This design was run with modified .lib files in place of the original ASAP7 PDK's. Gate delays, capacitances and power were changed (see the excerpt below), so these are not the results of the original ASAP7. The PDK's .lef, .gds and wire RC files are unchanged.

==> config.mk <==
export PLATFORM = asap7
export DESIGN_NAME = spi_reg_bank
export DESIGN_NICKNAME = d
export VERILOG_FILES = /design/src/rtl/spi_reg_bank.sv
export SDC_FILE = /design/constraint.sdc
export NUM_CORES = 1
export LEC_CHECK = 0
export BUFFER_PORTS_ARGS = -buffer_cell BUFx2_ASAP7_75t_R
export CORE_MARGIN = 1.2
export CORE_UTILIZATION = 25
export CORNER = TC
export CTS_BUF_LIST = BUFx4_ASAP7_75t_R BUFx8_ASAP7_75t_R BUFx16f_ASAP7_75t_R
export DETAILED_ROUTE_END_ITERATION = 8
export GPL_TIMING_DRIVEN = 0
export PLACE_DENSITY = 0.4
export SLEW_MARGIN = 20
export SYNTH_ARGS = -nofsm -noshare
export SYNTH_HDL_FRONTEND = slang
export SYNTH_SLANG_ARGS = --single-unit
export TC_NLDM_LIB_FILES = /design/modified/asap7sc7p5t_AO_RVT_TT_nldm_211120.lib /design/modified/asap7sc7p5t_INVBUF_RVT_TT_nldm_220122.lib /design/modified/asap7sc7p5t_OA_RVT_TT_nldm_211120.lib /design/modified/asap7sc7p5t_SIMPLE_RVT_TT_nldm_211120.lib /design/modified/asap7sc7p5t_SEQ_RVT_TT_nldm_220123.lib
==> constraint.sdc <==
# times in ps, capacitances in fF
create_clock -name clk -period 860 [get_ports clk]
set_clock_uncertainty 15 [all_clocks]
set_input_delay 86 -clock clk [delete_from_list [all_inputs] [get_ports clk]]
set_output_delay 86 -clock clk [all_outputs]
set_load 0.5 [all_outputs]
==> src/rtl/spi_reg_bank.sv <==
// SPI mode-0 register bank: write frames commit on nCS rise; optional readback
// of the addressed register on CIPO, enabled by macro SPI_REG_BANK_READBACK_EN.
module spi_reg_bank #(
  parameter int NUM_REGS = 5,
  parameter int ADDR_W   = 7,
  parameter int DATA_W   = 8
) (
  input  logic                       clk,
  input  logic                       rst_n,
  input  logic                       nCS,
  input  logic                       SCLK,
  input  logic                       COPI,
  output logic                       CIPO,
  output logic                       cipo_oe,
  output logic [NUM_REGS*DATA_W-1:0] reg_q,
  output logic                       wr_strobe,
  output logic [ADDR_W-1:0]          wr_addr,
  output logic                       frame_err
);

  localparam int FL = 1 + ADDR_W + DATA_W;
  localparam int HL = 1 + ADDR_W;
  localparam int CW = $clog2(FL + 1);

  typedef enum logic [1:0] {IDLE, HEADER, DATA, WAIT} state_t;

  state_t            r_state;
  state_t            w_state_nxt;
  logic [1:0]        r_ncs_sync;
  logic [1:0]        r_sclk_sync;
  logic [1:0]        r_copi_sync;
  logic              r_ncs_d;
  logic              r_sclk_d;
  logic [CW-1:0]     r_bit_cnt;
  logic [FL-1:0]     r_shift_in;
  logic [DATA_W-1:0] r_regs [NUM_REGS];

  logic              w_ncs_fall;
  logic              w_ncs_rise;
  logic              w_sclk_rise;
  logic              w_sample;
  logic [FL-1:0]     w_shift_nxt;
  logic              w_rx_rw;
  logic [ADDR_W-1:0] w_rx_addr;
  logic [DATA_W-1:0] w_rx_data;
  logic              w_addr_ok;
  logic              w_commit;
  logic              w_abort;

  // Synchronisers plus one delay stage for edge detection; nCS idles high.
  always_ff @(posedge clk or negedge rst_n) begin
    if (!rst_n) begin
      r_ncs_sync  <= 2'b11;
      r_sclk_sync <= 2'b00;
      r_copi_sync <= 2'b00;
      r_ncs_d     <= 1'b1;
      r_sclk_d    <= 1'b0;
    end else begin
      r_ncs_sync  <= {r_ncs_sync[0], nCS};
      r_sclk_sync <= {r_sclk_sync[0], SCLK};
      r_copi_sync <= {r_copi_sync[0], COPI};
      r_ncs_d     <= r_ncs_sync[1];
      r_sclk_d    <= r_sclk_sync[1];
    end
  end

  assign w_ncs_fall  = r_ncs_d & ~r_ncs_sync[1];
  assign w_ncs_rise  = ~r_ncs_d & r_ncs_sync[1];
  assign w_sclk_rise = r_sclk_sync[1] & ~r_sclk_d;
  assign cipo_oe     = ~r_ncs_sync[1];

  assign w_shift_nxt = {r_shift_in[FL-2:0], r_copi_sync[1]};
  assign w_rx_rw     = r_shift_in[FL-1];
  assign w_rx_addr   = r_shift_in[FL-2 -: ADDR_W];
  assign w_rx_data   = r_shift_in[DATA_W-1:0];
  assign w_addr_ok   = ({1'b0, w_rx_addr} < (ADDR_W+1)'(NUM_REGS));
  assign w_commit    = w_ncs_rise && (r_bit_cnt == CW'(FL)) && w_rx_rw && w_addr_ok;
  assign w_abort     = w_ncs_rise && (r_bit_cnt != CW'(0)) && (r_bit_cnt != CW'(FL));

  // Frame state register.
  always_ff @(posedge clk or negedge rst_n) begin
    if (!rst_n) r_state <= IDLE;
    else        r_state <= w_state_nxt;
  end

  // Next state and bit-sample enable; nCS edges override everything.
  always_comb begin
    w_state_nxt = r_state;
    w_sample    = 1'b0;
    if (w_ncs_rise) begin
      w_state_nxt = IDLE;
    end else if (w_ncs_fall) begin
      w_state_nxt = HEADER;
    end else begin
      case (r_state)
        HEADER: begin
          w_sample = w_sclk_rise;
          if (w_sclk_rise && (r_bit_cnt == CW'(HL-1))) w_state_nxt = DATA;
          else                                         w_state_nxt = HEADER;
        end
        DATA: begin
          w_sample = w_sclk_rise;
          if (w_sclk_rise && (r_bit_cnt == CW'(FL-1))) w_state_nxt = WAIT;
          else                                         w_state_nxt = DATA;
        end
        WAIT:    w_state_nxt = WAIT;
        default: w_state_nxt = IDLE;
      endcase
    end
  end

  // Shift-in, bit count and the registered commit/abort outputs.
  always_ff @(posedge clk or negedge rst_n) begin
    if (!rst_n) begin
      r_bit_cnt  <= '0;
      r_shift_in <= '0;
      wr_strobe  <= 1'b0;
      frame_err  <= 1'b0;
      wr_addr    <= '0;
    end else begin
      wr_strobe <= w_commit;
      frame_err <= w_abort;
      if (w_commit) wr_addr <= w_rx_addr;
      if (w_ncs_fall) begin
        r_bit_cnt  <= '0;
        r_shift_in <= '0;
      end else if (w_ncs_rise) begin
        r_bit_cnt  <= '0;
      end else if (w_sample) begin
        r_bit_cnt  <= r_bit_cnt + CW'(1);
        r_shift_in <= w_shift_nxt;
      end
    end
  end

  // Register file; only a validated write frame changes it.
  always_ff @(posedge clk or negedge rst_n) begin
    if (!rst_n) begin
      for (int i = 0; i < NUM_REGS; i++) r_regs[i] <= '0;
    end else begin
      for (int i = 0; i < NUM_REGS; i++) begin
        if (w_commit && (w_rx_addr == ADDR_W'(i))) r_regs[i] <= w_rx_data;
      end
    end
  end

  for (genvar g = 0; g < NUM_REGS; g++) begin : g_regq
    assign reg_q[g*DATA_W +: DATA_W] = r_regs[g];
  end

`ifdef SPI_REG_BANK_READBACK_EN
  logic              w_sclk_fall;
  logic              w_hdr_done;
  logic [DATA_W-1:0] w_rd_data;
  logic [DATA_W-1:0] r_shift_out;
  logic              r_cipo;

  assign w_sclk_fall = ~r_sclk_sync[1] & r_sclk_d;
  assign w_hdr_done  = w_sample && (r_bit_cnt == CW'(HL-1));

  // Readback mux on the header just completing; unimplemented addresses read 0.
  always_comb begin
    w_rd_data = '0;
    for (int i = 0; i < NUM_REGS; i++) begin
      w_rd_data = (w_shift_nxt[ADDR_W-1:0] == ADDR_W'(i)) ? r_regs[i] : w_rd_data;
    end
  end

  // Shift-out register: loaded at header end, one bit out per SCLK fall in DATA.
  always_ff @(posedge clk or negedge rst_n) begin
    if (!rst_n) begin
      r_shift_out <= '0;
      r_cipo      <= 1'b0;
    end else begin
      if (w_hdr_done) begin
        r_shift_out <= w_shift_nxt[HL-1] ? '0 : w_rd_data;
      end else if ((r_state == DATA) && w_sclk_fall) begin
        r_shift_out <= {r_shift_out[DATA_W-2:0], 1'b0};
      end
      if (w_state_nxt != DATA) begin
        r_cipo <= 1'b0;
      end else if ((r_state == DATA) && w_sclk_fall) begin
        r_cipo <= r_shift_out[DATA_W-1];
      end
    end
  end

  assign CIPO = r_cipo;
`else
  assign CIPO = 1'b0;
`endif

endmodule

==> asap7_excerpts/config.mk <==
# Excerpt of asap7/config.mk
# A value set with ?= is a default, which the design's own settings replace.
export DONT_USE_CELLS          = *x1p*_ASAP7* *xp*_ASAP7*
export DONT_USE_CELLS          += SDF* ICG*
export PLACE_DENSITY ?= 0.60
export MIN_ROUTING_LAYER       ?= M2
export MIN_CLK_ROUTING_LAYER   ?= M4
export MAX_ROUTING_LAYER       ?= M7
==> asap7_excerpts/tech.lef <==
# Excerpt of asap7/lef/asap7_tech_1x_201209.lef
LAYER M2
  TYPE ROUTING ;
  DIRECTION HORIZONTAL ;
  WIDTH 0.018 ;
  PITCH 0.045 0.036 ;
END M2
LAYER M3
  TYPE ROUTING ;
  DIRECTION VERTICAL ;
  PITCH 0.036 ;
  WIDTH 0.018 ;
END M3
LAYER M4
  TYPE ROUTING ;
  DIRECTION HORIZONTAL ;
  PITCH 0.048 ;
  WIDTH 0.024 ;
END M4
LAYER M5
  TYPE ROUTING ;
  DIRECTION VERTICAL ;
  PITCH 0.048 ;
  WIDTH 0.024 ;
END M5
LAYER M6
  TYPE ROUTING ;
  DIRECTION HORIZONTAL ;
  PITCH 0.064 ;
  WIDTH 0.032 ;
END M6
LAYER M7
  TYPE ROUTING ;
  DIRECTION VERTICAL ;
  PITCH 0.064 ;
  WIDTH 0.032 ;
  TYPE ROUTING ;
  DIRECTION VERTICAL ;
END M7
# Excerpt of asap7/lef/asap7sc7p5t_28_R_1x_220121a.lef
SITE asap7sc7p5t
  CLASS CORE ;
  SIZE 0.054 BY 0.270 ;
END asap7sc7p5t
==> asap7_excerpts/setRC.tcl <==
# Excerpt of asap7/setRC.tcl
# Resistance in kohm and capacitance in fF, per um of wire. Final timing uses extracted values instead.
set_layer_rc -layer M2 -resistance 4.62311E-02 -capacitance 1.84542E-01
set_layer_rc -layer M3 -resistance 3.63251E-02 -capacitance 1.53955E-01
set_layer_rc -layer M4 -resistance 2.03083E-02 -capacitance 1.89434E-01
set_layer_rc -layer M5 -resistance 1.93005E-02 -capacitance 1.71593E-01
set_layer_rc -layer M6 -resistance 1.18619E-02 -capacitance 1.76146E-01
set_layer_rc -layer M7 -resistance 1.25311E-02 -capacitance 1.47030E-01
set_wire_rc -signal -resistance 3.23151E-02 -capacitance 1.73323E-01
set_wire_rc -clock -resistance 5.13971E-02 -capacitance 1.44549E-01
==> asap7_excerpts/modified/cells.lib <==
/* modified .lib (not the original values) */
/* An excerpt, not the whole library; the values are the modified ones that the flow read. Cells:
   for some kinds of gate, the type with the most instances after synthesis of run 1. It also covers
   part of the worst setup path after layout of run 1. Some of that path's arcs have their delay
   table, with only the index points near the path's slews and loads. The other tables are samples,
   cut to their first index points. Units and nominal conditions, the same in each file, are given
   once. Other cells, attributes and tables are omitted. */
/* /design/modified/asap7sc7p5t_AO_RVT_TT_nldm_211120.lib (modified) */
library (asap7sc7p5t_AO_RVT_TT_nldm_211120) {
  delay_model : table_lookup;
  capacitive_load_unit (1,ff);
  leakage_power_unit : "1pW";
  time_unit : "1ps";
  voltage_unit : "1V";
  input_threshold_pct_fall : 50;
  input_threshold_pct_rise : 50;
  nom_voltage : 0.7;
  output_threshold_pct_fall : 50;
  output_threshold_pct_rise : 50;
  slew_lower_threshold_pct_fall : 10;
  slew_lower_threshold_pct_rise : 10;
  slew_upper_threshold_pct_fall : 90;
  slew_upper_threshold_pct_rise : 90;
  lu_table_template (delay_template_7x7_x1) {
    variable_1 : input_net_transition;
    variable_2 : total_output_net_capacitance;
  }
  cell (AO21x1_ASAP7_75t_R) {
    area : 0.08748;
    leakage_power () {
      value : 157.733;
    }
    pin (Y) {
      direction : output;
      function : "(A1 * A2) + (B)";
      max_capacitance : 46.08;
      timing () {
        related_pin : "A1";
        timing_sense : positive_unate;
        timing_type : combinational;
        cell_rise (delay_template_7x7_x1) {
          index_1 ("5, 10");
          index_2 ("0.72, 1.44");
          values ( \
            "27.767, 33.217", \
            "29.6121, 35.0594" \
          );
        }
      }
    }
    pin (A1) {
      direction : input;
      capacitance : 0.628308;
    }
    pin (A2) {
      direction : input;
      capacitance : 0.644123;
    }
    pin (B) {
      direction : input;
      capacitance : 0.644933;
    }
  }
}
/* /design/modified/asap7sc7p5t_INVBUF_RVT_TT_nldm_220122.lib (modified) */
library (asap7sc7p5t_INVBUF_RVT_TT_nldm_211120) {
  lu_table_template (delay_template_7x7_x1) {
    variable_1 : input_net_transition;
    variable_2 : total_output_net_capacitance;
  }
  power_lut_template (power_template_7x7_x1) {
    variable_1 : input_transition_time;
    variable_2 : total_output_net_capacitance;
  }
  cell (BUFx2_ASAP7_75t_R) {
    area : 0.0729;
    leakage_power () {
      value : 129.605;
    }
    pin (Y) {
      direction : output;
      function : "A";
      max_capacitance : 92.16;
      timing () {
        related_pin : "A";
        timing_sense : positive_unate;
        timing_type : combinational;
        cell_fall (delay_template_7x7_x1) {
          index_1 ("5, 10, 20, 40, 80");
          index_2 ("2.88, 5.76, 11.52, 23.04");
          values ( \
            "26.0364, 32.4044, 44.115, 66.9054", \
            "28.1019, 34.4706, 46.1818, 69.0139", \
            "32.4511, 38.7388, 50.5734, 73.3942", \
            "40.4401, 46.8339, 58.5923, 81.3116", \
            "51.4791, 58.202, 70.0873, 93.0036" \
          );
        }
      }
    }
    pin (A) {
      direction : input;
      capacitance : 0.448794;
    }
  }
  cell (INVx1_ASAP7_75t_R) {
    area : 0.04374;
    leakage_power () {
      value : 50.1356;
    }
    pin (Y) {
      direction : output;
      function : "!A";
      max_capacitance : 46.08;
      timing () {
        related_pin : "A";
        timing_sense : negative_unate;
        timing_type : combinational;
        cell_fall (delay_template_7x7_x1) {
          index_1 ("20, 40, 80");
          index_2 ("1.44, 2.88, 5.76");
          values ( \
            "21.5326, 29.6267, 44.5922", \
            "28.6944, 39.579, 56.4289", \
            "38.1858, 53.4465, 75.8994" \
          );
        }
      }
      internal_power () {
        related_pin : "A";
        rise_power (power_template_7x7_x1) {
          index_1 ("5, 10, 20");
          index_2 ("0.72, 1.44");
          values ( \
            "0.10334, 0.106043", \
            "0.0988014, 0.101352", \
            "0.0972102, 0.0988227" \
          );
        }
      }
    }
    pin (A) {
      direction : input;
      capacitance : 0.533138;
    }
  }
}
/* /design/modified/asap7sc7p5t_OA_RVT_TT_nldm_211120.lib (modified) */
library (asap7sc7p5t_OA_RVT_TT_nldm_211120) {
  lu_table_template (delay_template_7x7_x1) {
    variable_1 : input_net_transition;
    variable_2 : total_output_net_capacitance;
  }
  power_lut_template (power_template_7x7_x1) {
    variable_1 : input_transition_time;
    variable_2 : total_output_net_capacitance;
  }
  cell (OA21x2_ASAP7_75t_R) {
    area : 0.10206;
    leakage_power () {
      value : 360.979;
    }
    pin (Y) {
      direction : output;
      function : "(A1 * B) + (A2 * B)";
      max_capacitance : 92.16;
      timing () {
        related_pin : "A2";
        timing_sense : positive_unate;
        timing_type : combinational;
        cell_rise (delay_template_7x7_x1) {
          index_1 ("20, 40, 80");
          index_2 ("1.44, 2.88");
          values ( \
            "39.378, 45.1986", \
            "47.8189, 53.7193", \
            "58.9094, 64.8547" \
          );
        }
      }
      internal_power () {
        related_pin : "B";
        when : "(!A1 * A2)";
        rise_power (power_template_7x7_x1) {
          index_1 ("5, 10, 20");
          index_2 ("1.44, 2.88");
          values ( \
            "0.0961139, 0.100759", \
            "0.0940649, 0.0985695", \
            "0.0917493, 0.0938347" \
          );
        }
      }
    }
    pin (A1) {
      direction : input;
      capacitance : 0.443747;
    }
    pin (A2) {
      direction : input;
      capacitance : 0.467913;
    }
    pin (B) {
      direction : input;
      capacitance : 0.458123;
    }
  }
}
/* /design/modified/asap7sc7p5t_SIMPLE_RVT_TT_nldm_211120.lib (modified) */
library (asap7sc7p5t_SIMPLE_RVT_TT_nldm_211120) {
  lu_table_template (delay_template_7x7_x1) {
    variable_1 : input_net_transition;
    variable_2 : total_output_net_capacitance;
  }
  cell (AND2x2_ASAP7_75t_R) {
    area : 0.08748;
    leakage_power () {
      value : 250.143;
    }
    pin (Y) {
      direction : output;
      function : "(A * B)";
      max_capacitance : 92.16;
      timing () {
        related_pin : "A";
        timing_sense : positive_unate;
        timing_type : combinational;
        cell_rise (delay_template_7x7_x1) {
          index_1 ("5, 10");
          index_2 ("1.44, 2.88, 5.76");
          values ( \
            "34.534, 40.902, 51.9659", \
            "36.6867, 43.0355, 54.142" \
          );
        }
      }
    }
    pin (A) {
      direction : input;
      capacitance : 0.550992;
    }
    pin (B) {
      direction : input;
      capacitance : 0.600007;
    }
  }
  cell (MAJx2_ASAP7_75t_R) {
    area : 0.13122;
    leakage_power () {
      value : 255.633;
    }
    pin (Y) {
      direction : output;
      function : "(A * B) + (A * C) + (B * C)";
      max_capacitance : 92.16;
      timing () {
        related_pin : "A";
        timing_sense : positive_unate;
        timing_type : combinational;
        cell_rise (delay_template_7x7_x1) {
          index_1 ("5, 10, 20");
          index_2 ("1.44, 2.88, 5.76");
          values ( \
            "43.613, 51.352, 64.4922", \
            "46.5818, 54.3054, 67.445", \
            "53.0918, 60.7852, 73.9232" \
          );
        }
      }
    }
    pin (A) {
      direction : input;
      capacitance : 0.729094;
    }
    pin (B) {
      direction : input;
      capacitance : 1.37581;
    }
    pin (C) {
      direction : input;
      capacitance : 1.16999;
    }
  }
  cell (NAND2x1_ASAP7_75t_R) {
    area : 0.08748;
    leakage_power () {
      value : 131.379;
    }
    pin (Y) {
      direction : output;
      function : "(!A) + (!B)";
      max_capacitance : 46.08;
      timing () {
        related_pin : "A";
        timing_sense : negative_unate;
        timing_type : combinational;
        cell_rise (delay_template_7x7_x1) {
          index_1 ("5, 10");
          index_2 ("0.72, 1.44");
          values ( \
            "18.3675, 23.6141", \
            "21.4037, 26.8226" \
          );
        }
      }
    }
    pin (A) {
      direction : input;
      capacitance : 1.02979;
    }
    pin (B) {
      direction : input;
      capacitance : 1.02994;
    }
  }
  cell (NOR2x1_ASAP7_75t_R) {
    area : 0.08748;
    leakage_power () {
      value : 161.664;
    }
    pin (Y) {
      direction : output;
      function : "(!A * !B)";
      max_capacitance : 46.08;
    }
    pin (A) {
      direction : input;
      capacitance : 1.00136;
    }
    pin (B) {
      direction : input;
      capacitance : 1.01718;
    }
  }
  cell (NOR3x1_ASAP7_75t_R) {
    area : 0.16038;
    pin (Y) {
      direction : output;
      function : "(!A * !B * !C)";
      max_capacitance : 46.08;
      timing () {
        related_pin : "B";
        timing_sense : negative_unate;
        timing_type : combinational;
        cell_rise (delay_template_7x7_x1) {
          index_1 ("20, 40");
          index_2 ("2.88, 5.76");
          values ( \
            "28.9309, 42.6293", \
            "34.6607, 48.7178" \
          );
        }
      }
    }
    pin (A) {
      direction : input;
      capacitance : 1.31584;
    }
    pin (B) {
      direction : input;
      capacitance : 1.27821;
    }
    pin (C) {
      direction : input;
      capacitance : 1.2352;
    }
  }
  cell (OR3x1_ASAP7_75t_R) {
    area : 0.08748;
    pin (Y) {
      direction : output;
      function : "(A) + (B) + (C)";
      max_capacitance : 46.08;
      timing () {
        related_pin : "A";
        timing_sense : positive_unate;
        timing_type : combinational;
        cell_fall (delay_template_7x7_x1) {
          index_1 ("40, 80");
          index_2 ("0.72, 1.44");
          values ( \
            "41.8024, 46.1675", \
            "51.5226, 55.9914" \
          );
        }
      }
    }
    pin (A) {
      direction : input;
      capacitance : 0.473207;
    }
    pin (B) {
      direction : input;
      capacitance : 0.44245;
    }
    pin (C) {
      direction : input;
      capacitance : 0.442678;
    }
  }
  cell (OR4x1_ASAP7_75t_R) {
    area : 0.10206;
    leakage_power () {
      value : 138.57;
    }
    pin (Y) {
      direction : output;
      function : "(A) + (B) + (C) + (D)";
      max_capacitance : 46.08;
    }
    pin (A) {
      direction : input;
      capacitance : 0.47694;
    }
    pin (B) {
      direction : input;
      capacitance : 0.441484;
    }
    pin (C) {
      direction : input;
      capacitance : 0.438222;
    }
    pin (D) {
      direction : input;
      capacitance : 0.453786;
    }
  }
  cell (TIEHIx1_ASAP7_75t_R) {
    area : 0.04374;
    leakage_power () {
      value : 1.56076;
    }
    pin (H) {
      direction : output;
      function : "1";
    }
  }
  cell (XNOR2x2_ASAP7_75t_R) {
    area : 0.16038;
    leakage_power () {
      value : 442.324;
    }
    pin (Y) {
      direction : output;
      function : "(A * B) + (!A * !B)";
      max_capacitance : 92.16;
      timing () {
        related_pin : "A";
        timing_sense : positive_unate;
        timing_type : combinational;
        when : "B";
        cell_rise (delay_template_7x7_x1) {
          index_1 ("5, 10");
          index_2 ("1.44, 2.88");
          values ( \
            "24.5785, 28.7265", \
            "25.8744, 30.0219" \
          );
        }
      }
    }
    pin (A) {
      direction : input;
      capacitance : 1.07965;
    }
    pin (B) {
      direction : input;
      capacitance : 1.04379;
    }
  }
}
/* /design/modified/asap7sc7p5t_SEQ_RVT_TT_nldm_220123.lib (modified) */
library (asap7sc7p5t_SEQ_RVT_TT_nldm_220123) {
  lu_table_template (delay_template_7x7) {
    variable_1 : input_net_transition;
    variable_2 : total_output_net_capacitance;
  }
  power_lut_template (passive_power_template_7x1) {
    variable_1 : input_transition_time;
  }
  cell (DFFASRHQNx1_ASAP7_75t_R) {
    area : 0.37908;
    leakage_power () {
      value : 291.441;
    }
    pin (QN) {
      direction : output;
      function : "IQN";
      max_capacitance : 46.08;
      timing () {
        related_pin : "CLK";
        timing_sense : non_unate;
        timing_type : rising_edge;
        cell_rise (delay_template_7x7) {
          index_1 ("20, 40, 80");
          index_2 ("2.88, 5.76");
          values ( \
            "79.907, 95.9846", \
            "86.2615, 102.344", \
            "95.2704, 111.352" \
          );
        }
      }
    }
    pin (CLK) {
      direction : input;
      capacitance : 0.398093;
      internal_power () {
        when : "(!D * !RESETN * !SETN * !QN)";
        rise_power (passive_power_template_7x1) {
          index_1 ("5, 10");
          values ( \
            "0.146858, 0.145259" \
          );
        }
      }
    }
    pin (D) {
      direction : input;
      capacitance : 0.483044;
    }
    pin (RESETN) {
      direction : input;
      capacitance : 0.636219;
    }
    pin (SETN) {
      direction : input;
      capacitance : 0.928327;
    }
    ff (IQN,IQNN) {
      clear : "!SETN";
      clocked_on : "CLK";
      next_state : "!D";
      preset : "!RESETN";
    }
  }
}
Results with the modified .lib:
== Cells and area after synthesis of run 1, for the excerpt's cell types ==
{| class="wikitable"
|+ Instances and area
! library cell !! number !! total area (sq um)
|-
| DFFASRHQNx1 || 80 || 30.326
|-
| INVx1 || 74 || 3.237
|-
| OA21x2 || 43 || 4.389
|-
| OR4x1 || 26 || 2.654
|-
| OR3x1 || 23 || 2.012
|-
| BUFx2 || 17 || 1.239
|-
| AND2x2 || 7 || 0.612
|-
| NAND2x1 || 7 || 0.612
|-
| NOR2x1 || 6 || 0.525
|-
| NOR3x1 || 4 || 0.642
|-
| XNOR2x2 || 4 || 0.642
|-
| AO21x1 || 3 || 0.262
|-
| MAJx2 || 1 || 0.131
|-
| TIEHIx1 || 1 || 0.044
|-
| types not in the excerpt (15) || 43 || 5.424
|-
| total || 339 || 52.750
|}

== Cell delays on the worst setup path of the routed design of run 1 ==
Loads are pin plus wire capacitance. Wire resistance can move a delay away from a plain table lookup.

* Path type: reg2reg
* Launch clock arrival: 75.0 ps

{| class="wikitable"
|+ Arcs
! library cell !! timing arc !! edge in and out !! wire delay to the input (ps) !! input transition (ps) !! fanout !! output load (fF) !! cell delay (ps)
|-
| DFFASRHQNx1 || CLK to QN || rise to rise || 0.0 || 26.9 || 4 || 3.24 || 83.9
|-
| INVx1 || A to Y || rise to fall || 0.2 || 49.1 || 6 || 5.04 || 56.0
|-
| OR3x1 || A to Y || fall to fall || 0.5 || 72.8 || 1 || 0.47 || 48.3
|-
| BUFx2 || A to Y || fall to fall || 0.0 || 13.9 || 10 || 9.26 || 42.6
|-
| BUFx2 || A to Y || fall to fall || 1.2 || 45.8 || 10 || 7.88 || 52.6
|-
| NOR3x1 || B to Y || fall to rise || 0.4 || 39.7 || 8 || 5.61 || 47.1
|-
| OA21x2 || A2 to Y || rise to rise || 1.8 || 72.9 || 1 || 0.84 || 54.4
|}

* Arrival time: 464.2 ps
* Data required time: 899.5 ps
* Setup slack: 435.3 ps

Results with the modified .lib:
==> metrics.md, run 1 <==
| Metric | Value |
|---|---|
| Status | `complete, no violations` |
| Final Wtd Congestion | `0.502` |
| Vias in the first global route | `3304` |
| CP cell instances | `INVx1, OR3x1, BUFx2, BUFx2, NOR3x1, OA21x2` |
| Die Y-Extent | `16.9 um` |
| Area delta synth->final | `24.8%` |
| PostCTS Resize Cnt | `0` |
| Final Setup Violations | `0` |
| CP peak stage delay | `84 ps` |
| Final Max Tran Viols | `0` |
| Setup_tns | `0 ps` |
| Initial Util | `0.255` |
| Via count | `3548` |
| Compound-Gate Fraction of Synth Area | `0.141` |
| Post-Synthesis Cells | `339` |
| Fin crit share | `0.494` |
| Pre-CTS worst setup slack | `439 ps` |
| Share of layout cells above drive strength 1 | `0.322` |
| Arrival time at the worst endpoint | `464 ps` |
| P_leak | `65.0 nW` |
| Seq pwr share | `0.344` |
| Largest net degree at the start of global routing | `34` |
| Seq/Total Area, Yosys | `0.575` |
| Final hold slack | `13.6 ps` |
| Detailed Route Iter0 Violations | `91` |
| Synth Cell Area | `52.8 um2` |
| Worst endpoint required time | `899 ps` |
| Sw Share | `0.429` |
| Final wirelength | `1140 um` |
| Root buf cell | `BUFx4` |
| Crit. End Element | `flip-flop` |
| Worst-Margin Slew | `118 ps` |
| Slew margin rel. | `0.631` |
| Final ANT Viol Nets | `0` |
| Comb power frac | `0.138` |
| Final Hold Viols | `0` |
| Die width | `16.9 um` |
| Clk network pwr share | `0.518` |
| Yosys synthesis warning count | `1` |
| Startpoint types | `flip-flop` |
| Post-route minimum period | `425 ps` |
| Crit-path max FO | `10` |
| Rows | `53` |
| Int Pwr | `0.0593 mW` |
| Final worst slack | `435 ps` |
| DR WL/cell | `1.91 um` |
| CP delay by family, top | `buffers and inverters` |
| Core ar. | `207 um2` |
| Clk Latency, worst-skew pair | `76 ps` |
| HP Class | `primary input to flip-flop` |
| Setup repair bufs after CTS | `0` |
| Psw | `0.0445 mW` |
| Maximum vdd drop | `0.552 mV` |
| First-pass GRT wire length | `1780 um` |
| Num ports | `56` |
| Area share of fa/ha/maj cells after synthesis | `0.00249` |
| Post-synthesis simple-gate area fraction | `0.174` |
| Grt total ovfl | `0` |
| WL M2 | `483 um` |
| Fin area | `65.8 um2` |
| CTS HTree Levels | `3` |
| Slowest stage cell, crit path | `DFFASRHQNx1` |
| Largest family of logic cells by synthesized area | `simple AND/OR/NAND/NOR gates` |
| Worst R2R Setup Slack | `435 ps` |
| Number of remaining DRC errors | `0` |
| Number of buffers and inverters on the critical path | `3` |
| Placed Area | `63.9 um2` |
| Unrepaired setup endpoints after global routing | `no` |
| Fmax | `2350 MHz` |
| Power Density | `1580 nW/um2` |
| Vias per cell | `5.91` |
| Die area | `286 um2` |
| CP dominant cell by count | `BUFx2` |
| Final Net Count | `494` |
| Avg Cell Area, Syn | `0.156 um2` |
| Wire length on M4 | `72 um` |
| DRT Pass-1 Iters | `4` |
| Setup Crit Path Kind | `flip-flop to flip-flop` |
| GRT Total Usage | `0.0503` |
| Worst-path clk slew | `27 ps` |
| TritonCTS clock tree | `built` |
| Max_cap viols | `0` |
| Hold-fix buffers, CTS | `4` |
| Xor and xnor area share after synthesis | `0.0122` |
| Port Buffers | `54` |
| Seq cells post-synth | `80` |
| Distinct cells, synth | `29` |
| CTS Sinks | `80` |
| DP HPWL | `828 um` |
| Inserted Diodes | `0` |
| DR WL M3 | `547 um` |
| Max clock buf depth | `2` |
| CTS Buf Count | `9` |
worst register-to-register path: cells and delay by family (launching register included):
kind / cells / stage delay (ps)
DFF: 1 / 84
AOI/OAI and AO/OA: 1 / 56
buffers and inverters: 3 / 153
and+or+nand+nor: 2 / 96
cell families (layout without fill, tap and decap cells):
group,Yosys count,after routing
compound gates,66,66
xor+xnor,4,4
fa+ha+maj,1,1
buf+inv,96,172
flops,80,80
other cells,2,81
simple gates,90,90
synth_stat cells:
library cell / n / share of area
AND2x2: 7 / 0.012
NOR2x1: 6 / 0.010
AND5x1: 1 / 0.0022
AND4x1: 3 / 0.0058
TIELOx1: 1 / 0.00083
INVx2: 1 / 0.0011
BUFx3: 3 / 0.0050
OAI21x1: 1 / 0.0022
AOI21x1: 2 / 0.0044
AO21x1: 3 / 0.0050
NOR3x1: 4 / 0.012
BUFx2: 17 / 0.023
AND5x2: 1 / 0.0055
OA211x2: 1 / 0.0022
OR5x1: 5 / 0.011
OR2x2: 3 / 0.0050
INVx1: 74 / 0.061
OAI22x1: 16 / 0.044
NAND2x1: 7 / 0.012
AND3x1: 3 / 0.0050
OA21x2: 43 / 0.083
BUFx6f: 1 / 0.0028
MAJx2: 1 / 0.0025
NOR3x2: 1 / 0.0055
OR4x1: 26 / 0.050
DFFASRHQNx1: 80 / 0.57
TIEHIx1: 1 / 0.00083
XNOR2x2: 4 / 0.012
OR3x1: 23 / 0.038
layout by cell type, fill, tap and decap left out, drive strengths merged, types with 2 or more instances in the layout:
cell type / synthesis / routed
TIEHI: 1 / 80
AND5: 2 / 2
OA21: 43 / 43
AOI21: 2 / 2
INV: 75 / 78
XNOR2: 4 / 4
AO21: 3 / 3
BUF: 21 / 94
OR5: 5 / 5
DFFASRHQN: 80 / 80
OR2: 3 / 3
NOR3: 5 / 5
NAND2: 7 / 7
NOR2: 6 / 6
OR4: 26 / 26
AND4: 3 / 3
OR3: 23 / 23
OAI22: 16 / 16
AND2: 7 / 7
AND3: 3 / 3
layout make-up:
cell class | count | area, um2
multi-input cells | 161 | 17.4
inverters | 75 | 3.30
clock buffers | 13 | 1.47
flip-flops and latches | 80 | 30.3
plain buffers | 21 | 1.65
clock inverters | 3 | 0.190
tie cells | 81 | 3.54
well taps | 106 | 3.09
fillers | 1030 | 141
repair buffers | 60 | 4.88
power by group through the flow:
stage / logic [mW] / clock network, mW / registers, mW
5_1_grt: 0.0155 / 0.0595 / 0.0358
3_3_place_gp: 0.0134 / 0 / 0.0370
4_1_cts: 0.0144 / 0.0563 / 0.0358
6_report: 0.0143 / 0.0538 / 0.0358
3_5_place_dp: 0.0142 / 0 / 0.0370
2_1_floorplan: 0.00972 / 0 / 0.0368
routing by layer:
metal / GRT usage / up-vias / part of all wire
M1: - / 1334 / -
M2: 0.118 / 2024 / 0.42
M3: 0.0941 / 147 / 0.48
M4: 0.0149 / 43 / 0.063
M5: 0.0201 / 0 / 0.034
M6: 0 / 0 / 0
M7: 0 / - / 0
metrics by stage:
step                      instances  utilization  power [mW]
after CTS                       600        0.318       0.106
after detailed placement        580        0.309      0.0511
after global placement          578        0.305      0.0504
after global routing            600        0.318       0.111
after floorplan                 418            -      0.0466
final                           600        0.318       0.104
worst paths after layout:
path / startpoint / end / cells past startpoint
setup / recovery: r_ncs_d / reg_q[23] / 6
hold / removal: nCS / r_ncs_sync[0] / 2
setup reg to reg: r_ncs_d / reg_q[23] / 6
hold reg to reg: r_ncs_sync[0] / r_ncs_sync[1] / 1
max in group asynchronous: rst_n / reg_q[10] / 4
min in group asynchronous: rst_n / r_bit_cnt[3] / 2
registers in the layout (all words and copies together) (netlist names):
name	cells
r_sclk_d	1
r_ncs_sync	2
r_sclk_sync	2
r_shift_in	16
r_ncs_d	1
reg_q	40
wr_strobe	1
r_copi_sync	2
r_bit_cnt	5
wr_addr	7
r_state	2
frame_err	1
No activity file was read; power rests on OpenSTA's default activity.
==> run 2: changes to the inputs <==
--- a/config.mk
+++ b/config.mk
@@ -12,7 +12,7 @@
 export CTS_BUF_LIST = BUFx4_ASAP7_75t_R BUFx8_ASAP7_75t_R BUFx16f_ASAP7_75t_R
 export DETAILED_ROUTE_END_ITERATION = 8
 export GPL_TIMING_DRIVEN = 0
-export PLACE_DENSITY = 0.4
+export PLACE_DENSITY = 0.42
 export SLEW_MARGIN = 20
 export SYNTH_ARGS = -nofsm -noshare
 export SYNTH_HDL_FRONTEND = slang
==> constraint.sdc (replaced) <==
# times in ps, capacitances in fF
create_clock -name clk -period 382 [get_ports clk]
set_clock_uncertainty 15 [all_clocks]
set_input_delay 38.2 -clock clk [delete_from_list [all_inputs] [get_ports clk]]
set_output_delay 38.2 -clock clk [all_outputs]
set_load 0.5 [all_outputs]
Results with the modified .lib:
==> run 2 against run 1 <==
Net effect:
- critical path depth decreased by 2
- sequential cell count unchanged
- via count increased by 4.7%
- hold slack got worse by 7.2 ps
- first-iteration DRC count increased by 33%
- setup slack got worse by 430 ps
- core utilization increased by 1.4 points
- critical endpoint is now reg_q[0]
- largest cell class unchanged
==> metrics.md, run 2 (synthesis gave the netlist of run 1 again) <==
| Metric | Value |
|---|---|
| Crit. End Element | `flip-flop` |
| Clk network pwr share | `0.505` |
| Port Buffers | `54` |
| Grt total ovfl | `0` |
| Initial Util | `0.255` |
| Fin area | `68.8 um2` |
| Vias in the first global route | `3597` |
| Arrival time at the worst endpoint | `414 ps` |
| Via count | `3715` |
| Rows | `53` |
| Max_cap viols | `0` |
| DP HPWL | `839 um` |
| DP Cell Count | `580` |
| Tot Pwr | `0.239 mW` |
| Worst-path clk slew | `28 ps` |
| Die Y-Extent | `16.9 um` |
| Setup Crit Path Kind | `flip-flop to flip-flop` |
| Largest net degree at the start of global routing | `33` |
| Crit-path max FO | `8` |
| Max FFs per register | `40` |
| HP Class | `primary input to flip-flop` |
| Maximum vdd drop | `1.04 mV` |
| Die width | `16.9 um` |
| Startpoint types | `flip-flop` |
| DRT Pass-1 Iters | `3` |
| Pre-CTS worst setup slack | `-40.6 ps` |
| Layout filler cell count | `1054` |
| CTS Sinks | `80` |
| Die area | `286 um2` |
| GRT Total Usage | `0.0520` |
| Num ports | `56` |
| Detailed Route Iter0 Violations | `121` |
| Number of remaining DRC errors | `0` |
| Root buf cell | `BUFx4` |
| Int Pwr | `0.130 mW` |
| Worst endpoint required time | `423 ps` |
| Setup_tns | `0 ps` |
| Power Density | `3470 nW/um2` |
| Seq pwr share | `0.337` |
| CTS HTree Levels | `3` |
| Final Wtd Congestion | `0.509` |
| Fin crit share | `0.977` |
| Comb power frac | `0.158` |
| TritonCTS clock tree | `built` |
| Slew margin rel. | `0.746` |
| Area delta synth->final | `30.4%` |
| First-pass GRT wire length | `1860 um` |
| Final Setup Violations | `0` |
| Share of layout cells above drive strength 1 | `0.374` |
| Final Net Count | `521` |
| Worst-Margin Slew | `81.2 ps` |
| Unrepaired setup endpoints after global routing | `yes` |
| Final worst slack | `8.79 ps` |
| Final Max Tran Viols | `0` |
| Max clock buf depth | `2` |
| Status | `complete, no violations` |
| Fmax | `2680 MHz` |
| Layout Cells excl Fill | `627` |
| CTS Buf Count | `9` |
| Final wirelength | `1180 um` |
| Vias per cell | `5.93` |
| Final hold slack | `6.38 ps` |
| Most common cell after layout, fill and taps aside | `BUFx2` |
| Core ar. | `207 um2` |
| Sw Share | `0.453` |
| DR WL/cell | `1.89 um` |
| Placed Area | `63.9 um2` |
| Post-route minimum period | `373 ps` |
| Final Util | `0.332` |
| Final Hold Viols | `0` |
| Most frequent cells in the layout | `84 x BUFx2, 80 x DFFASRHQNx1, 80 x TIEHIx1` |
| Psw | `0.108 mW` |
| Clk Latency, worst-skew pair | `76 ps` |
| Final ANT Viol Nets | `0` |
| P_leak | `69.4 nW` |
| Inserted Diodes | `0` |
run 2: cell count changes in the layout (fill, tap and decap cells not counted), sizes merged:
cell,previous run,this run
BUF,94,119
INV,78,80
run 2: final timing paths:
kind	from	endpoint	slack, ps	cells past startpoint
hold / removal	nCS	r_ncs_sync[0]	6	4
hold reg to reg	r_ncs_sync[0]	r_ncs_sync[1]	39	1
setup / recovery	r_shift_in[11]	reg_q[0]	9	4
setup reg to reg	r_shift_in[11]	reg_q[0]	9	4
min in group asynchronous	rst_n	r_state[1]	20	5
max in group asynchronous	rst_n	reg_q[38]	287	5
run 2: cell type report:
type / instances / area, um2 / area share
tap: 106 / 3.09 / 0.0449
multi-input combinational: 161 / 18.0 / 0.261
clock buffer: 11 / 1.20 / 0.0174
clock inverter: 5 / 0.379 / 0.00551
buffer: 20 / 1.68 / 0.0244
inverter: 75 / 3.37 / 0.0490
sequential: 80 / 30.3 / 0.441
tie: 81 / 3.54 / 0.0515
timing repair buffer: 88 / 7.22 / 0.105
run 2: layer usage:
layer | global-route usage | wire [um]
M6 | 0 | 0
M5 | 0.0210 | 46
M7 | 0 | 0
M2 | 0.119 | 492
M4 | 0.0148 | 73
M3 | 0.100 | 570
run 2: power by group through the flow:
stage,combinational (mW),sequential (mW),clock [mW]
floorplan,0.0218,0.0829,0
global route,0.0406,0.0806,0.133
CTS,0.0373,0.0805,0.125
global placement,0.0300,0.0832,0
finish,0.0378,0.0804,0.120
detailed placement,0.0318,0.0832,0
run 2: worst max-delay path, stage by stage (launching register included):
cell and delay, ps:
DFFASRHQNx1 75, AND4x1 79, AND2x2 56, AND5x2 77, OA21x2 50
run 2: timing repair:
| item | in CTS | in global routing |
|---|---|---|
| hold buffers | 13 | 2 |
| setup endpoints to repair | 52 | 51 |
| pin swaps | 5 | 3 |
| cloned | 1 | 0 |
| setup buffers | 11 | 5 |
| gates resized for setup | 13 | 5 |
| hold endpoints to repair | 83 | 2 |
==> run 3: changes to the inputs <==
--- a/config.mk
+++ b/config.mk
@@ -12,7 +12,7 @@
 export CTS_BUF_LIST = BUFx4_ASAP7_75t_R BUFx8_ASAP7_75t_R BUFx16f_ASAP7_75t_R
 export DETAILED_ROUTE_END_ITERATION = 8
 export GPL_TIMING_DRIVEN = 0
-export PLACE_DENSITY = 0.42
+export PLACE_DENSITY = 0.4
 export SLEW_MARGIN = 20
 export SYNTH_ARGS = -nofsm -noshare
 export SYNTH_HDL_FRONTEND = slang
==> constraint.sdc (replaced) <==
# times in ps, capacitances in fF
create_clock -name clk -period 363 [get_ports clk]
set_clock_uncertainty 15 [all_clocks]
set_input_delay 36.3 -clock clk [delete_from_list [all_inputs] [get_ports clk]]
set_output_delay 36.3 -clock clk [all_outputs]
set_load 0.5 [all_outputs]
Results with the modified .lib:
==> run 3 against run 2 <==
Net effect:
- the run now ends with negative setup slack unresolved
- critical path depth is the same
- maximum frequency grew 0.45%
- routed wire length up 2.0%
- hold slack got worse by 0.96 ps
- setup slack worse by 17 ps
- core utilization up 0.92 points
- combinational power up 24%
- global-route usage barely moved
- via count up 1.9%
- register-to-register slack lost 17 ps
- sequential cell count did not move
==> metrics.md, run 3 (synthesis gave the netlist of run 1 again) <==
| Metric | Value |
|---|---|
| Most frequent cells in the layout | `80 x DFFASRHQNx1, 80 x TIEHIx1, 79 x BUFx2` |
| Status | `finished, violations left` |
| Unrepaired setup endpoints after global routing | `yes` |
| Clk Latency, worst-skew pair | `76 ps` |
| Pre-CTS worst setup slack | `-43.0 ps` |
| Arrival time at the worst endpoint | `414 ps` |
| Fin area | `70.7 um2` |
| Fin crit share | `1.02` |
| Detailed Route Iter0 Violations | `65` |
| Via count | `3784` |
| Die area | `286 um2` |
| Layout Cells excl Fill | `634` |
| Num ports | `56` |
| Slew margin rel. | `0.734` |
| Worst endpoint required time | `405 ps` |
| Vias in the first global route | `3340` |
| First-pass GRT wire length | `1840 um` |
| Port Buffers | `54` |
| Post-route minimum period | `372 ps` |
| Placed Area | `64.4 um2` |
| Final Net Count | `528` |
| Final Max Tran Viols | `0` |
| Final Wtd Congestion | `0.539` |
| Vias per cell | `5.97` |
| TritonCTS clock tree | `built` |
| Crit-path max FO | `8` |
| HP Class | `primary input to flip-flop` |
| Maximum vdd drop | `1.41 mV` |
| Area delta synth->final | `34.0%` |
| Fmax | `2690 MHz` |
| Root buf cell | `BUFx4` |
| Max clock buf depth | `2` |
| Worst-path clk slew | `27 ps` |
| DP Cell Count | `581` |
| Die Y-Extent | `16.9 um` |
| Inserted Diodes | `0` |
| CTS Sinks | `80` |
| GRT Total Usage | `0.0524` |
| Share of layout cells above drive strength 1 | `0.386` |
| DRT Pass-1 Iters | `3` |
| DP HPWL | `840 um` |
| Max FFs per register | `40` |
| Final ANT Viol Nets | `0` |
| Failing checks | `negative setup slack` |
| Largest net degree at the start of global routing | `24` |
| Number of remaining DRC errors | `0` |
| Initial Util | `0.255` |
| Crit. End Element | `flip-flop` |
| Worst-Margin Slew | `85.2 ps` |
| Max_cap viols | `0` |
| Setup Crit Path Kind | `flip-flop to flip-flop` |
| CTS HTree Levels | `3` |
| Final worst slack | `-8.53 ps` |
| Final Hold Viols | `0` |
| Final Setup Violations | `15` |
| Die width | `16.9 um` |
| Startpoint types | `flip-flop` |
| CTS Buf Count | `9` |
| DR WL/cell | `1.90 um` |
| Tot Pwr | `0.261 mW` |
| Setup_tns | `-69.3 ps` |
| Grt total ovfl | `0` |
| Final wirelength | `1210 um` |
| Rows | `53` |
| Core ar. | `207 um2` |
| P_leak | `73.5 nW` |
| Power Density | `3690 nW/um2` |
run 3: through the flow:
stage,util,hold slack [ps]
detailed placement,0.311,28.6
CTS,0.333,0.404
floorplan,-,-9.10
global placement,0.306,28.5
finish,0.341,5.42
global route,0.341,1.47
run 3: what timing repair did:
item | 4_1_cts | 5_1_grt
gates cloned | 0 | 3
setup buffers | 11 | 9
hold buffers | 14 | 1
pin swaps | 11 | 16
hold endpoints to repair | 60 | 1
setup endpoints to repair | 53 | 57
gates resized for setup | 19 | 21
run 3: final cells by class:
| class | count | area (um2) |
|---|---|---|
| fillers | 1022 | 136 |
| flip-flops and latches | 80 | 30.3 |
| multi-input cells | 161 | 18.1 |
| repair buffers | 95 | 8.33 |
| tie cells | 81 | 3.54 |
| inverters | 75 | 3.34 |
| well taps | 106 | 3.09 |
| plain buffers | 20 | 2.29 |
| clock buffers | 11 | 1.27 |
| clock inverters | 5 | 0.365 |
run 3: critical path, cell delays in order (launching register included):
cell         delay, ps
DFFASRHQNx1         77
AND4x2              74
AND2x2              45
AND5x2              90
OA21x2              51
run 3: path summary, 6_finish.rpt:
path / depth (start not counted) / startpoint / end / slack (ps)
worst max-delay path: 4 / r_shift_in[13] / reg_q[6] / -9
worst min-delay path: 4 / nCS / r_ncs_sync[0] / 5
worst max register to register: 4 / r_shift_in[13] / reg_q[6] / -9
worst min register to register: 1 / r_copi_sync[0] / r_copi_sync[1] / 37
max in group asynchronous: 5 / rst_n / r_ncs_sync[0] / 245
min in group asynchronous: 5 / rst_n / r_sclk_sync[0] / 16
run 3: routing by layer:
layer  GRT usage  routed length [um]  vias up
M1             -                   -     1398
M4        0.0145                  71       44
M5        0.0206                  39        0
M2         0.129                 538     2182
M3        0.0945                 557      160
M6             0                   0        0
M7             0                   0        -
run 3: power by group:
part           total (mW)  switching, mW  internal, mW
sequential         0.0849        0.00228        0.0826
clock               0.129         0.0834        0.0457
combinational      0.0468         0.0302        0.0165
